## src/rtl/shift_pkg.sv

```systemverilog
// Shared definitions for the universal shift register datapath.
//   - Operation codes carried on the 3-bit mode bus.
//   - FSM state type used by the top-level controller.
//   - Helper that classifies a mode code as a single-bit shift/rotate.
package shift_pkg;

  localparam int MODE_W = 3;

  localparam logic [MODE_W-1:0] HOLD = 3'd0;
  localparam logic [MODE_W-1:0] LOAD = 3'd1;
  localparam logic [MODE_W-1:0] SHL  = 3'd2;
  localparam logic [MODE_W-1:0] SHR  = 3'd3;
  localparam logic [MODE_W-1:0] ROL  = 3'd4;
  localparam logic [MODE_W-1:0] ROR  = 3'd5;
  localparam logic [MODE_W-1:0] ASR  = 3'd6;

  typedef enum logic {
    IDLE  = 1'b0,
    SHIFT = 1'b1
  } state_t;

  // True for the codes that move bits; HOLD, LOAD and reserved codes are not shifts.
  function automatic logic is_shift_mode(input logic [MODE_W-1:0] mode);
    return (mode == SHL) || (mode == SHR) || (mode == ROL) ||
           (mode == ROR) || (mode == ASR);
  endfunction

endpackage

```

## src/rtl/shift_step.sv

```systemverilog
// One-step shift/rotate network (purely combinational).
// Ports:
//   mode     : latched operation code
//   q        : current register contents
//   sin      : serial fill bit for SHL/SHR
//   q_nxt    : register contents after one step
//   sout_nxt : bit ejected by that step
// Non-shift codes pass q through unchanged; the caller only uses the
// result while an operation is in progress.
module shift_step
  import shift_pkg::*;
#(
  parameter int WIDTH = 8
) (
  input  logic [MODE_W-1:0] mode,
  input  logic [WIDTH-1:0]  q,
  input  logic              sin,
  output logic [WIDTH-1:0]  q_nxt,
  output logic              sout_nxt
);

  always_comb begin
    // NOTE: default every output first so no path through the case infers a latch.
    q_nxt    = q;
    sout_nxt = 1'b0;
    case (mode)
      SHL: begin
        q_nxt    = {q[WIDTH-2:0], sin};
        sout_nxt = q[WIDTH-1];
      end
      SHR: begin
        q_nxt    = {sin, q[WIDTH-1:1]};
        sout_nxt = q[0];
      end
      ROL: begin
        q_nxt    = {q[WIDTH-2:0], q[WIDTH-1]};
        sout_nxt = q[WIDTH-1];
      end
      ROR: begin
        q_nxt    = {q[0], q[WIDTH-1:1]};
        sout_nxt = q[0];
      end
      ASR: begin
        q_nxt    = {q[WIDTH-1], q[WIDTH-1:1]};
        sout_nxt = q[0];
      end
      default: ;
    endcase
  end

endmodule

```

## src/rtl/param_shift_reg.sv

```systemverilog
// Parametrised universal shift register with a start/busy/done handshake.
// Ports:
//   clk, rst_n : rising-edge clock, asynchronous active-low reset
//   clr        : synchronous clear, aborts any operation, wins over start
//   start      : operation request, honoured only in IDLE
//   mode       : operation code (shift_pkg)
//   amount     : number of single-bit steps (clamped to WIDTH)
//   d          : parallel load data
//   sin        : serial fill bit, sampled every shift cycle
//   q          : register contents
//   sout       : bit ejected by the most recent shift/rotate
//   busy       : high while in SHIFT
//   done       : one-cycle completion pulse
module param_shift_reg
  import shift_pkg::*;
#(
  parameter int               WIDTH     = 8,
  parameter logic [WIDTH-1:0] RESET_VAL = '0,
  parameter int               AMT_W     = $clog2(WIDTH) + 1
) (
  input  logic              clk,
  input  logic              rst_n,
  input  logic              clr,
  input  logic              start,
  input  logic [MODE_W-1:0] mode,
  input  logic [AMT_W-1:0]  amount,
  input  logic [WIDTH-1:0]  d,
  input  logic              sin,
  output logic [WIDTH-1:0]  q,
  output logic              sout,
  output logic              busy,
  output logic              done
);

  state_t            state;
  logic [AMT_W-1:0]  cnt;
  logic [MODE_W-1:0] mode_q;
  logic [WIDTH-1:0]  step_q;
  logic              step_sout;
  logic [AMT_W-1:0]  amt_clamped;

  // Amounts above WIDTH would only repeat work already done by WIDTH steps.
  assign amt_clamped = (amount > AMT_W'(WIDTH)) ? AMT_W'(WIDTH) : amount;

  // busy is a pure decode of the registered state, so it has no extra latency.
  assign busy = (state == SHIFT);

  shift_step #(.WIDTH(WIDTH)) u_step (
    .mode     (mode_q),
    .q        (q),
    .sin      (sin),
    .q_nxt    (step_q),
    .sout_nxt (step_sout)
  );

  // NOTE: sequential state uses non-blocking assignments so every register
  // samples the pre-edge values of its peers.
  always_ff @(posedge clk or negedge rst_n) begin
    if (!rst_n) begin
      // NOTE: every control register is reset, including the latched mode
      // and count, so an aborted operation leaves nothing behind.
      state  <= IDLE;
      q      <= RESET_VAL;
      sout   <= 1'b0;
      done   <= 1'b0;
      cnt    <= '0;
      mode_q <= HOLD;
    end else if (clr) begin
      state  <= IDLE;
      q      <= RESET_VAL;
      sout   <= 1'b0;
      done   <= 1'b0;
      cnt    <= '0;
      mode_q <= HOLD;
    end else begin
      done <= 1'b0;
      case (state)
        IDLE: begin
          if (start) begin
            if (mode == LOAD) begin
              q    <= d;
              done <= 1'b1;
            end else if (is_shift_mode(mode) && (amount != '0)) begin
              mode_q <= mode;
              cnt    <= amt_clamped;
              state  <= SHIFT;
            end else begin
              // HOLD, reserved codes and zero-length shifts complete at once.
              done <= 1'b1;
            end
          end
        end
        SHIFT: begin
          q    <= step_q;
          sout <= step_sout;
          cnt  <= cnt - AMT_W'(1);
          if (cnt == AMT_W'(1)) begin
            state <= IDLE;
            done  <= 1'b1;
          end
        end
        default: state <= IDLE;
      endcase
    end
  end

endmodule

```

## config.mk

```make
export PLATFORM = asap7
export DESIGN_NAME = param_shift_reg
export DESIGN_NICKNAME = d
export VERILOG_FILES = /design/src/rtl/shift_pkg.sv /design/src/rtl/shift_step.sv /design/src/rtl/param_shift_reg.sv
export SDC_FILE = /design/constraint.sdc
export NUM_CORES = 1
export LEC_CHECK = 0
export BUFFER_PORTS_ARGS = -buffer_cell BUFx3_ASAP7_75t_R
export CAP_MARGIN = 0
export CORE_ASPECT_RATIO = 1.5
export CORE_MARGIN = 3
export CORE_UTILIZATION = 29
export CORNER = TC
export DETAILED_ROUTE_END_ITERATION = 8
export GPL_TIMING_DRIVEN = 1
export SYNTH_ARGS = -nofsm -noshare
export SYNTH_HDL_FRONTEND = slang
export SYNTH_SLANG_ARGS = --single-unit
```

## constraint.sdc

```tcl
# times in ps, capacitances in fF
create_clock -name clk -period 272 [get_ports clk]
set_clock_uncertainty 10 [all_clocks]
set_input_delay 54.4 -clock clk [delete_from_list [all_inputs] [get_ports clk]]
set_output_delay 54.4 -clock clk [all_outputs]
set_load 0.5 [all_outputs]
```

Word level (Yosys, flattened, before mapping)
Cells that the tools add are included.
Storage, ports and cells
  register bits after elaboration: 18
  bits of input ports: 20
  output and inout port bits: 11
  word-level logic and storage cells: 77
Cells by class
  add/sub/neg operators: 1
  order comparisons: 1
  eq/ne operators: 21
  multiplexer cells: 31
  bitwise gates (word level): 1
  reductions and logical operators: 15
Operator list (count)
  $pmux 8 s5: 1
  $mux 8: 3
  $mux 4: 5
  $eq 3x3->1 const B: 6
  $pmux 8 s2: 1
  $mux 3: 5
  $ne 3x3->1 const B: 5
  $eq 3x2->1 const B: 4
  $mux 1: 12
  $pmux 4 s2: 1
  $reduce_and 4->1: 2
  $ne 7x2->1 const B: 1
  $ne 6x2->1 const B: 1
  $pmux 1 s2: 3
  $reduce_and 3->1: 2
  $reduce_bool 2->1: 3
  $eq 4x1->1 const B: 1
  $gt 4x4->1 const B: 1
  $logic_or 1x1->1: 4
  $ne 2x2->1 const B: 2
  $reduce_bool 4->1: 1
  $sub 4x1->4 const B: 1
  $eq 3x1->1 const B: 1
  $reduce_or 3->1: 1
  3 further kinds: 3

Longest topological paths before layout
Gate-level depths: netlist (run 1).
  depth after elaboration: 11
  mapped depth: 7
  gate-level depth less buffers: 5

Modules after synthesis
From an unflattened synthesis (run 1), not the netlist that was laid out.
Second synthesis, totals
  cells, all modules: 177
  area total of the unflattened synthesis: 22.147 sq um
Modules (own cells, without submodules)
  param_shift_reg: times used 1, cells each 128, area an instance 17.146 sq um, sequential area each 6.823 sq um
  shift_step: times used 1, cells each 49, area an instance 5.001 sq um, sequential area each 0.000 sq um

Least setup slack after synthesis (run 1)
Ideal clock, no wire load.
  kind: flip-flop to flip-flop
  start point: register mode_q[1]
  end point: register q[6]
  setup time: 18.8 ps
  arrival time: 217.1 ps
  data required time: 243.2 ps
  path slack: 26.1 ps
  stages on the path, launching flop included: 8
  path buffers: 2
  clock period less this slack: 245.9 ps
  cell sequence: DFFASRHQNx1 > BUFx6f > XOR2x1 > OA21x2 > BUFx6f > NAND2x1 > AO32x1 > OA21x2
On the way
  cells in the longest elaborated chain, start to end: 4
  elaborated cells on any way between the ends: 10
  classes of those cells: eq/ne: 6; mux: 3; reduce/logical: 1
RTL lines
  start: declaration: RTL line param_shift_reg.sv:37  | logic [MODE_W-1:0] mode_q;
  start signal: assignment: RTL line param_shift_reg.sv:84  | mode_q <= mode;
  $eq 3x3->1 or $eq 3x2->1 (tied branches): RTL line shift_step.sv:26  | case (mode)
  $pmux 8 s5: RTL line shift_step.sv:26
  $pmux 8 s2: RTL line param_shift_reg.sv:77  | case (state)
  $mux 8: RTL line param_shift_reg.sv:68  | end else if (clr) begin
  end signal: assignment: RTL line param_shift_reg.sv:94  | q <= step_q;
  end: declaration: RTL line param_shift_reg.sv:29  | output logic [WIDTH-1:0] q,
Parallel ways exist; a longest one is shown, timed or not.
A chain may end at the register's enable or synchronous reset.

Worst setup path after layout (run 1)
  start point: register mode_q[2]
  end point: register q[3]
Same word-level chain as after synthesis.

==> results of run 1 <==
-- registers in the layout, indices dropped and copies added (netlist names) --
name and count:
cnt 4, mode_q 3, busy 1, sout 1
q 8, done 1
-- area by class of cell --
class                      count  area [µm²]  area share
sequential                    18        6.82       0.270
timing repair buffer          41        3.63       0.144
tie                           18       0.787      0.0312
inverter                      20       0.889      0.0352
tap                           72        2.10      0.0831
multi-input combinational    108        10.6       0.421
clock buffer                   4       0.394      0.0156
-- through the flow --
step | hold WS (ps) | setup slack [ps]
2_1_floorplan | 23.2 | 26.1
3_3_place_gp | 51.1 | 12.4
3_5_place_dp | 50.5 | 12.5
4_1_cts | 9.29 | 7.18
5_1_grt | 8.70 | 0.539
6_report | 8.79 | 8.85
-- where the power goes --
| group | total [mW] | switching [mW] | internal (mW) |
|---|---|---|---|
| logic | 0.0919 | 0.0413 | 0.0506 |
| registers | 0.0894 | 0.0164 | 0.0730 |
| clock network | 0.0491 | 0.0254 | 0.0237 |
| total | 0.230 | 0.0830 | 0.147 |
-- timing repair --
item,in CTS,in global routing
setup endpoints to repair,1,2
pin swaps,0,0
hold endpoints to repair,18,0
setup buffers,1,3
hold buffers,1,0
-- logic make-up after synthesis --
group,Yosys count
AND/OR/NAND/NOR,58
flip-flops,18
XOR/XNOR,1
buffers and inverters,29
AO/OA/AOI/OAI,49
other,1
-- Yosys cell counts (all sizes together) (6+ instances only) --
cell type   n  area, µm²
NAND2      24       2.10
INV        20      0.889
DFFASRHQN  18       6.82
OA21       17       1.74
AO32       11       1.28
AND3        9      0.787
AO21        9      0.802
BUF         9       1.06
NOR2        7      0.612
OR3         6      0.525
-- path summary, 6_finish.rpt --
path                           start  endpoint  slack (ps)
max in group asynchronous      rst_n    cnt[1]         223
min                            rst_n      q[2]           9
min in group clk                 clr      busy          22
max                        mode_q[2]      q[3]           9
min reg2reg                   cnt[3]    cnt[3]          65
max reg2reg                mode_q[2]      q[3]           9
-- routing by layer --
layer  vias to the layer above  share of wire  GRT usage
M1                         623              -          -
M4                          12           0.12     0.0170
M2                         821           0.38     0.0560
M6                           0              0          0
M3                          60           0.47     0.0529
M5                           0          0.025    0.00794
M7                           -              0          0
==> parameters.txt, run 1 <==
Parameter                              Value

Final layout
  Post-layout instance area    25.3 µm²
  Layout overhead on the synthesized area    29.8%
  Highest-count cells in the layout ignoring fill and taps    BUFx3 (39), NAND2x1 (24), INVx1 (19), DFFASRHQNx1 (18), TIEHIx1 (18)
  Number of antenna repair diodes    0
  Fillcell total    roughly 350
  Commonest non-fill, non-tap cell in the layout    BUFx3
  Number of standard cells in the final layout excluding fillers    about 280
  Total number of nets in the final design    230
  Core Util, Final    0.391
  Fraction of layout cells with a size suffix above 1    0.378

Worst setup path
  Cell type of the slowest stage on the worst timing path    DFFASRHQNx1
  Worst Path Max Fanout    14
  Worst Reg-to-Reg Cells    5
  Chain of cells forming the critical path    NOR2x1, AO21x1, AO21x2, NAND2x1, OA21x2
  Worst stage delay on the critical path    between 80 and 90 ps
  Buffers and inverters on the worst path    0
  Data required time of the worst path    about 290 ps
  Kind of end point of the critical path    register
  Cell depth of the worst setup path    5
  Worst Setup Path Type    register to register
  Family with the most delay on the worst path    compound AO/OA/AOI/OAI gates
  Kind of start point of the critical path    register
  Critical path arrival    around 280 ps

Floorplanning
  Number of cell rows    36
  Vertical extent of the die    roughly 16 µm
  Core area    approximately 65 µm²
  Overall die width    between 10 and 15 µm
  Floorplan die area    slightly above 200 µm²
  I/O pin count    31
  Initial core utilization    0.301

STA
  Hold Fails Final Rpt    0
  Setup violations, final    0
  Worst slew margin    0.771
  Setup repair after global routing missed its margin    false
  Final critical path time including I/O delays and setup    263 ps
  FMAX    roughly 3.8 GHz
  Setup total negative slack    0 ps
  Final-report max-slew violation count    0
  Slew of the pin with the lowest slew margin    roughly 73 ps
  Share of the clock period used by the worst path after layout    0.967

Synth
  Cell area after technology mapping    19.5 µm²
  Compound-gate portion of the synthesized area    0.270
  Number of instances in the synthesized netlist    156
  Number of flip-flops and latches in the synthesized netlist    18
  Fraction of synthesized cell area in xor and xnor cells    0.00899
  Main combinational cell family by area after synthesis    compound AO/OA/AOI/OAI gates
  Number of different library cells in the post-synthesis netlist    27
  Share of synthesized area occupied by flip-flops and latches    0.351
  Count of yosys warnings during synthesis    1
  Most common flop cell mapped by yosys    DFFASRHQNx1
  Adder-cell share of the synthesized area    0
  Mean instance size in the synthesized netlist    approximately 0.12 µm²
  Basic-gate share of the synthesized area counting and, or, nand and nor cells    0.268
  Fraction of registers with async set/reset    1.00

Routing
  Wire length on M2    around 180 µm
  Wirelength, routed    ~470 µm
  Detail Route M3 WL    around 220 µm
  Wire per inst    about 1.7 µm
  Post-route antenna net violation count    0
  Via total after detailed routing    about 1500
  Post-route DRC violation count    0
  Vias per std cell    5.40
  M4 wire length    roughly 57 µm
  Drt pass-1 iters    2
  1st-iter DRT viols    66

CTS
  Number of buffers created by CTS    3
  Cell at the root of the clock tree    BUFx2
  CTS clk-pin slew, worst paths    approximately 33 ps
  Clock insertion delay at the later pin of the skew report    ~46 ps
  Clock tree from TritonCTS    done
  Maximum buffer depth of the clock tree    2
  Quantity of gates resized following cts    0
  CTS H-Tree Depth    1
  Sinks on Clock Net    18

Outcome
  Status    complete, no violations

Global route
  Pin count of the biggest net entering global routing    19
  Global-route wire length before repair    roughly 730 µm
  Vias in the first global route    1454
  Tot GR Track Use    0.0274
  GRT overflow    0

Place
  Detailed placement HPWL    378 µm
  Gp weighted congestion    approximately 0.51
  Instance area after placement    24.5 µm²
  Inst Count DP    about 270
  Number of I/O port buffers    30

Pwr
  Total power density per cell area    between 9000 and 10000 mW/mm²
  Power after layout    approximately 230 µW
  Max rail drop VDD    ~2.1 mV
  Static Leak    roughly 18 nW

Hold path
  Class of the tightest hold or removal check    primary input to async pin

Run
  Max Cap Viol    0
No activity file was read; power rests on OpenSTA's default activity.
==> run 2, diff against run 1 <==
==> constraint.sdc (replaced) <==
# times in ps, capacitances in fF
create_clock -name clk -period 272 [get_ports clk]
set_clock_uncertainty 10 [all_clocks]
set_input_delay 27.2 -clock clk [delete_from_list [all_inputs] [get_ports clk]]
set_output_delay 27.2 -clock clk [all_outputs]
set_load 0.5 [all_outputs]
==> parameters.txt, run 2 (same netlist as run 1, synthesis figures left out) <==
Parameter                              Value

Outcome
  Status    complete, no violations

CTS
  CTS H-Tree Depth    1 (unchanged)
  Number of buffers created by CTS    3 (unchanged)
  CTS clk-pin slew, worst paths    35 ps (+2 ps)
  Clock tree from TritonCTS    done
  Maximum buffer depth of the clock tree    2 (unchanged)
  Clock insertion delay at the later pin of the skew report    47 ps (about the same)
  Sinks on Clock Net    18 (unchanged)
  Quantity of gates resized following cts    0 (unchanged)
  Cell at the root of the clock tree    BUFx2

Final layout
  Top flop regs    q: 8 flops, cnt: 4 flops, mode_q: 3 flops
  Number of antenna repair diodes    0 (unchanged)
  Fillcell total    363 (+5.2%)
  Reg area    6.82 µm² (unchanged)
  Layout overhead on the synthesized area    29.6%
  Flip-flop count of the largest register, all copies and words added    8 (unchanged)
  Total number of nets in the final design    230 (unchanged)
  Core Util, Final    0.391 (-0.000677)
  Largest register by flop count    q
  Post-layout instance area    25.2 µm² (-0.17%)
  Fraction of layout cells with a size suffix above 1    0.378 (unchanged)
  Highest-count cells in the layout ignoring fill and taps    BUFx3 (36), NAND2x1 (24), INVx1 (19), DFFASRHQNx1 (18), TIEHIx1 (18)
  Commonest non-fill, non-tap cell in the layout    BUFx3
  Combined area of the multi-input logic cells    10.6 µm² (unchanged)

Hold path
  Hold path startpoint    d[4]
  Class of the tightest hold or removal check    primary input to register
  Number of cells traversed by the worst hold path    3
  End point of the most critical hold path    q[4]

Routing
  Wire length on M2    184 µm (+1.7%)
  Post-route antenna net violation count    0 (unchanged)
  Via total after detailed routing    1550 (+2.2%)
  Drt pass-1 iters    2 (unchanged)
  1st-iter DRT viols    50 (-24%)
  Detail Route M3 WL    200 µm (-9.1%)
  Post-route DRC violation count    0 (unchanged)
  Wire per inst    1.66 µm (-1.1%)
  M4 wire length    63 µm (+11%)
  Vias per std cell    5.52 (+2.2%)
  Wirelength, routed    466 µm (-1.1%)

Floorplanning
  Core area    64.6 µm² (unchanged)
  Overall die width    12.7 µm (unchanged)
  Vertical extent of the die    16.0 µm (unchanged)
  Number of cell rows    36 (unchanged)
  Initial core utilization    0.301 (unchanged)
  Floorplan die area    203 µm² (unchanged)
  I/O pin count    31 (unchanged)

Worst setup path
  Data required time of the worst path    294 ps (about the same)
  Critical path arrival    285 ps (about the same)
  Family with the most delay on the worst path    compound AO/OA/AOI/OAI gates
  Worst Setup Path Type    register to register
  Cell type of the slowest stage on the worst timing path    DFFASRHQNx1
  Register-to-register path setup slack    9 ps (about the same)
  Worst Reg-to-Reg Cells    5 (unchanged)
  Cell type with the highest occurrence count on the critical path    OA21x2
  Worst stage delay on the critical path    90 ps (+2 ps)
  Kind of end point of the critical path    register
  Chain of cells forming the critical path    XOR2x1, OA21x2, NAND2x1, AO32x1, OA21x2
  Critical R2R Launch    mode_q[2]
  Kind of start point of the critical path    register
  Buffers and inverters on the worst path    0 (unchanged)
  Worst Path Max Fanout    6 (-8)
  Capturing point of the worst reg2reg path    q[6]

Pwr
  Static Leak    18.0 nW (-1.3%)
  Total power density per cell area    9130 mW/mm² (+0.13%)
  Max rail drop VDD    1.78 mV (-16%)

STA
  Setup repair after global routing missed its margin    false
  Final critical path time including I/O delays and setup    263 ps (+0.140 ps)
  Share of the clock period used by the worst path after layout    0.968 (about the same)
  Setup violations, final    0 (unchanged)
  Slew of the pin with the lowest slew margin    83.3 ps (+9.90 ps)
  Setup total negative slack    0 ps (unchanged)
  Final-report max-slew violation count    0 (unchanged)
  Hold Fails Final Rpt    0 (unchanged)
  Worst slew margin    0.740 (-0.0309)
  FMAX    3.80 GHz (about the same)

Place
  Number of I/O port buffers    30 (unchanged)
  Detailed placement HPWL    379 µm (+0.26%)
  Instance area after placement    24.5 µm² (unchanged)
  Gp weighted congestion    0.500 (-1.0%)

Run
  Max Cap Viol    0 (unchanged)

Global route
  M4 track demand over resource in global routing    0.0176 (+0.000580)
  GRT overflow    0 (unchanged)
  M3 capacity usage during global routing    0.0475 (-0.00534)
  M2 Use GR    0.0608 (+0.00489)
  Global-route wire length before repair    732 µm (+0.41%)
  Vias in the first global route    1410 (-3.0%)
  GRT busiest layer    M2
  Tot GR Track Use    0.0276 (+0.000170)
  Pin count of the biggest net entering global routing    19 (unchanged)
[run 2: cell types whose count changed in the layout (fill, tap and decap cells not counted)]
cell,change
BUFx2,+3
BUFx3,-3
[run 2: report_power, final]
part           internal, mW  switching, mW
registers            0.0730         0.0166
clock network        0.0237         0.0259
logic                0.0502         0.0409
[run 2: worst max path at each step]
| stage | startpoint | end | slack, ps | cells after the start |
|---|---|---|---|---|
| 2_1_floorplan | mode_q[1] | q[6] | 26 | 7 |
| 3_3_place_gp | mode_q[1] | q[6] | 14 | 6 |
| 3_5_place_dp | mode_q[1] | q[6] | 13 | 6 |
| 4_1_cts | mode_q[1] | q[6] | 7 | 6 |
| 5_1_grt | mode_q[2] | q[5] | 0.4 | 5 |
| 6_report | mode_q[2] | q[6] | 9 | 5 |
[run 2: worst register-to-register path, stage delays in order, from the launching register on]
cell and delay [ps]:
DFFASRHQNx1 90, XOR2x1 42, OA21x2 44, NAND2x1 15, AO32x1 26, OA21x2 22
[run 2: what timing repair did]
action                     CTS  global route
hold endpoints to repair    23             1
setup endpoints to repair    0             1
setup buffers                0             1
hold buffers                 3             1
[run 2: per-layer routing]
layer	vias to the layer above	part of all wire
M1	623	-
M2	831	0.39
M3	83	0.43
M4	13	0.14
M5	0	0.039
M6	0	0
M7	-	0
[run 2: cell type report]
cell class / instances / area share
inverter: 20 / 0.0353
clock buffer: 4 / 0.0156
tie: 18 / 0.0312
tap: 72 / 0.0832
timing repair buffer: 41 / 0.142
multi-input combinational: 108 / 0.422
sequential: 18 / 0.271
[run 2: through the flow]
stage                     total power [mW]  worst slack, ps  cells  hold WS (ps)
after global routing                 0.241            0.364    281         0.491
after detailed placement             0.183             12.9    272          23.2
final                                0.230             8.71    281          2.90
after CTS                            0.232             7.28    279         0.939
after global placement               0.182             14.2    272          24.0
after floorplan                      0.155             26.1    173         -3.96
==> run 3, diff against run 2 <==
RECOVER_POWER = 100   (was not set)
==> parameters.txt, run 3 (same netlist as run 1, synthesis figures left out) <==
Parameter                              Value

Place
  Gp weighted congestion    0.500 (unchanged)
  Number of I/O port buffers    30 (unchanged)
  Detailed placement HPWL    379 µm (unchanged)

Worst setup path
  Cell type with the highest occurrence count on the critical path    OA21x2
  Family with the most delay on the worst path    compound AO/OA/AOI/OAI gates
  Cell type of the slowest stage on the worst timing path    DFFASRHQNx1
  Worst Path Max Fanout    6 (unchanged)
  Worst stage delay on the critical path    90 ps (about the same)
  Buffers and inverters on the worst path    0 (unchanged)
  Kind of start point of the critical path    register
  Kind of end point of the critical path    register
  Data required time of the worst path    294 ps (about the same)
  Worst Setup Path Type    register to register
  Critical path arrival    284 ps (about the same)
  Chain of cells forming the critical path    XOR2x1, OA21x2, NAND2x1, AO32x1, OA21x2

Global route
  Pin count of the biggest net entering global routing    19 (unchanged)
  GRT overflow    0 (unchanged)
  Global-route wire length before repair    732 µm (unchanged)
  Tot GR Track Use    0.0276 (unchanged)
  Vias in the first global route    1410 (unchanged)

CTS
  Cell at the root of the clock tree    BUFx2
  Number of buffers created by CTS    3 (unchanged)
  Maximum buffer depth of the clock tree    2 (unchanged)
  Clock insertion delay at the later pin of the skew report    47 ps (about the same)
  CTS clk-pin slew, worst paths    35 ps (about the same)
  Sinks on Clock Net    18 (unchanged)
  CTS H-Tree Depth    1 (unchanged)
  Clock tree from TritonCTS    done

Routing
  Drt pass-1 iters    2 (unchanged)
  M4 wire length    62 µm (-1.6%)
  1st-iter DRT viols    50 (unchanged)
  Via total after detailed routing    1556 (+0.39%)
  Wire length on M2    185 µm (+0.54%)
  Max Used Layer    M5
  Vias per std cell    5.54 (+0.39%)
  Detail Route M3 WL    200 µm (unchanged)
  Post-route antenna net violation count    0 (unchanged)
  Wire per inst    1.66 µm (unchanged)
  Post-route DRC violation count    0 (unchanged)
  Wirelength, routed    466 µm (unchanged)

Pwr
  Static Leak    17.5 nW (-3.1%)
  Total power density per cell area    9060 mW/mm² (-0.76%)
  Max rail drop VDD    1.78 mV (+0.31%)

STA
  Worst slew margin    0.740 (about the same)
  Setup violations, final    0 (unchanged)
  Hold Fails Final Rpt    0 (unchanged)
  Setup total negative slack    0 ps (unchanged)
  Share of the clock period used by the worst path after layout    0.966 (-0.00202)
  Final critical path time including I/O delays and setup    263 ps (-0.550 ps)
  Slew of the pin with the lowest slew margin    83.3 ps (-0.0211 ps)
  Setup repair after global routing missed its margin    false
  Final-report max-slew violation count    0 (unchanged)
  FMAX    3.81 GHz (+0.21%)

Floorplanning
  Floorplan die area    203 µm² (unchanged)
  I/O pin count    31 (unchanged)
  Vertical extent of the die    16.0 µm (unchanged)
  Initial core utilization    0.301 (unchanged)
  Number of cell rows    36 (unchanged)
  Core area    64.6 µm² (unchanged)
  Overall die width    12.7 µm (unchanged)

Final layout
  Total number of nets in the final design    230 (unchanged)
  Top flop regs    q: 8 flops, cnt: 4 flops, mode_q: 3 flops
  Largest register by flop count    q
  Flip-flop count of the largest register, all copies and words added    8 (unchanged)
  Layout overhead on the synthesized area    28.5%
  Fraction of layout cells with a size suffix above 1    0.378 (unchanged)
  Number of antenna repair diodes    0 (unchanged)
  Core Util, Final    0.388 (-0.00316)
  Commonest non-fill, non-tap cell in the layout    NAND2x1
  Highest-count cells in the layout ignoring fill and taps    NAND2x1 (24), BUFx3 (22), BUFx2 (21), INVx1 (19)

Hold path
  Class of the tightest hold or removal check    primary input to register

Run
  Max Cap Viol    0 (unchanged)

Outcome
  Status    complete, no violations
[run 3: path summary, 6_finish.rpt]
check | startpoint | endpoint | slack, ps | depth (start not counted)
setup / recovery | mode_q[2] | q[6] | 9 | 5
hold / removal | d[4] | q[4] | 3 | 3
setup reg to reg | mode_q[2] | q[6] | 9 | 5
hold reg to reg | cnt[3] | cnt[3] | 64 | 2
max in group asynchronous | rst_n | mode_q[1] | 222 | 3
min in group asynchronous | rst_n | q[0] | 5 | 3
[run 3: per-stage QoR]
stage / setup WS (ps) / total power [mW] / hold slack, ps / instances / cell area [µm²]
global placement: 14.2 / 0.182 / 24.0 / 272 / 24.5
global route: 1.02 / 0.237 / 0.491 / 281 / 25.0
CTS: 7.28 / 0.232 / 0.939 / 279 / 25.1
finish: 9.26 / 0.227 / 2.89 / 281 / 25.0
detailed placement: 12.9 / 0.183 / 23.2 / 272 / 24.5
floorplan: 26.1 / 0.155 / -3.96 / 173 / 20.2
[run 3: worst min-delay path, cell delays in order]
cell and delay (ps):
BUFx3 13, AO32x1 18, OA21x2 22
[run 3: report_power, final]
group / switching (mW) / leakage [nW] / internal, mW
clock network: 0.0259 / 0.443 / 0.0237
logic: 0.0406 / 14.1 / 0.0470
registers: 0.0166 / 2.93 / 0.0730
total: 0.0830 / 17.5 / 0.144
[run 3: layer usage]
layer | GRT usage | up-vias
M7 | 0 | -
M6 | 0 | 0
M5 | 0.00988 | 0
M4 | 0.0176 | 13
M3 | 0.0475 | 83
M2 | 0.0608 | 837
M1 | - | 623
[run 3: repair_timing]
item | 4_1_cts | 5_1_grt
setup buffers | 0 | 1
endpoints found under the setup margin | 0 | 1
hold buffers | 3 | 1
gates resized for setup | 0 | 0
hold endpoints to repair | 23 | 1
[run 3: final cells by class]
class                      instances  area, µm²
tie                               18      0.787
sequential                        18       6.82
tap                               72       2.10
clock buffer                       4      0.394
timing repair buffer              41       3.38
fill                             370       39.5
inverter                          20      0.889
multi-input combinational        108       10.6
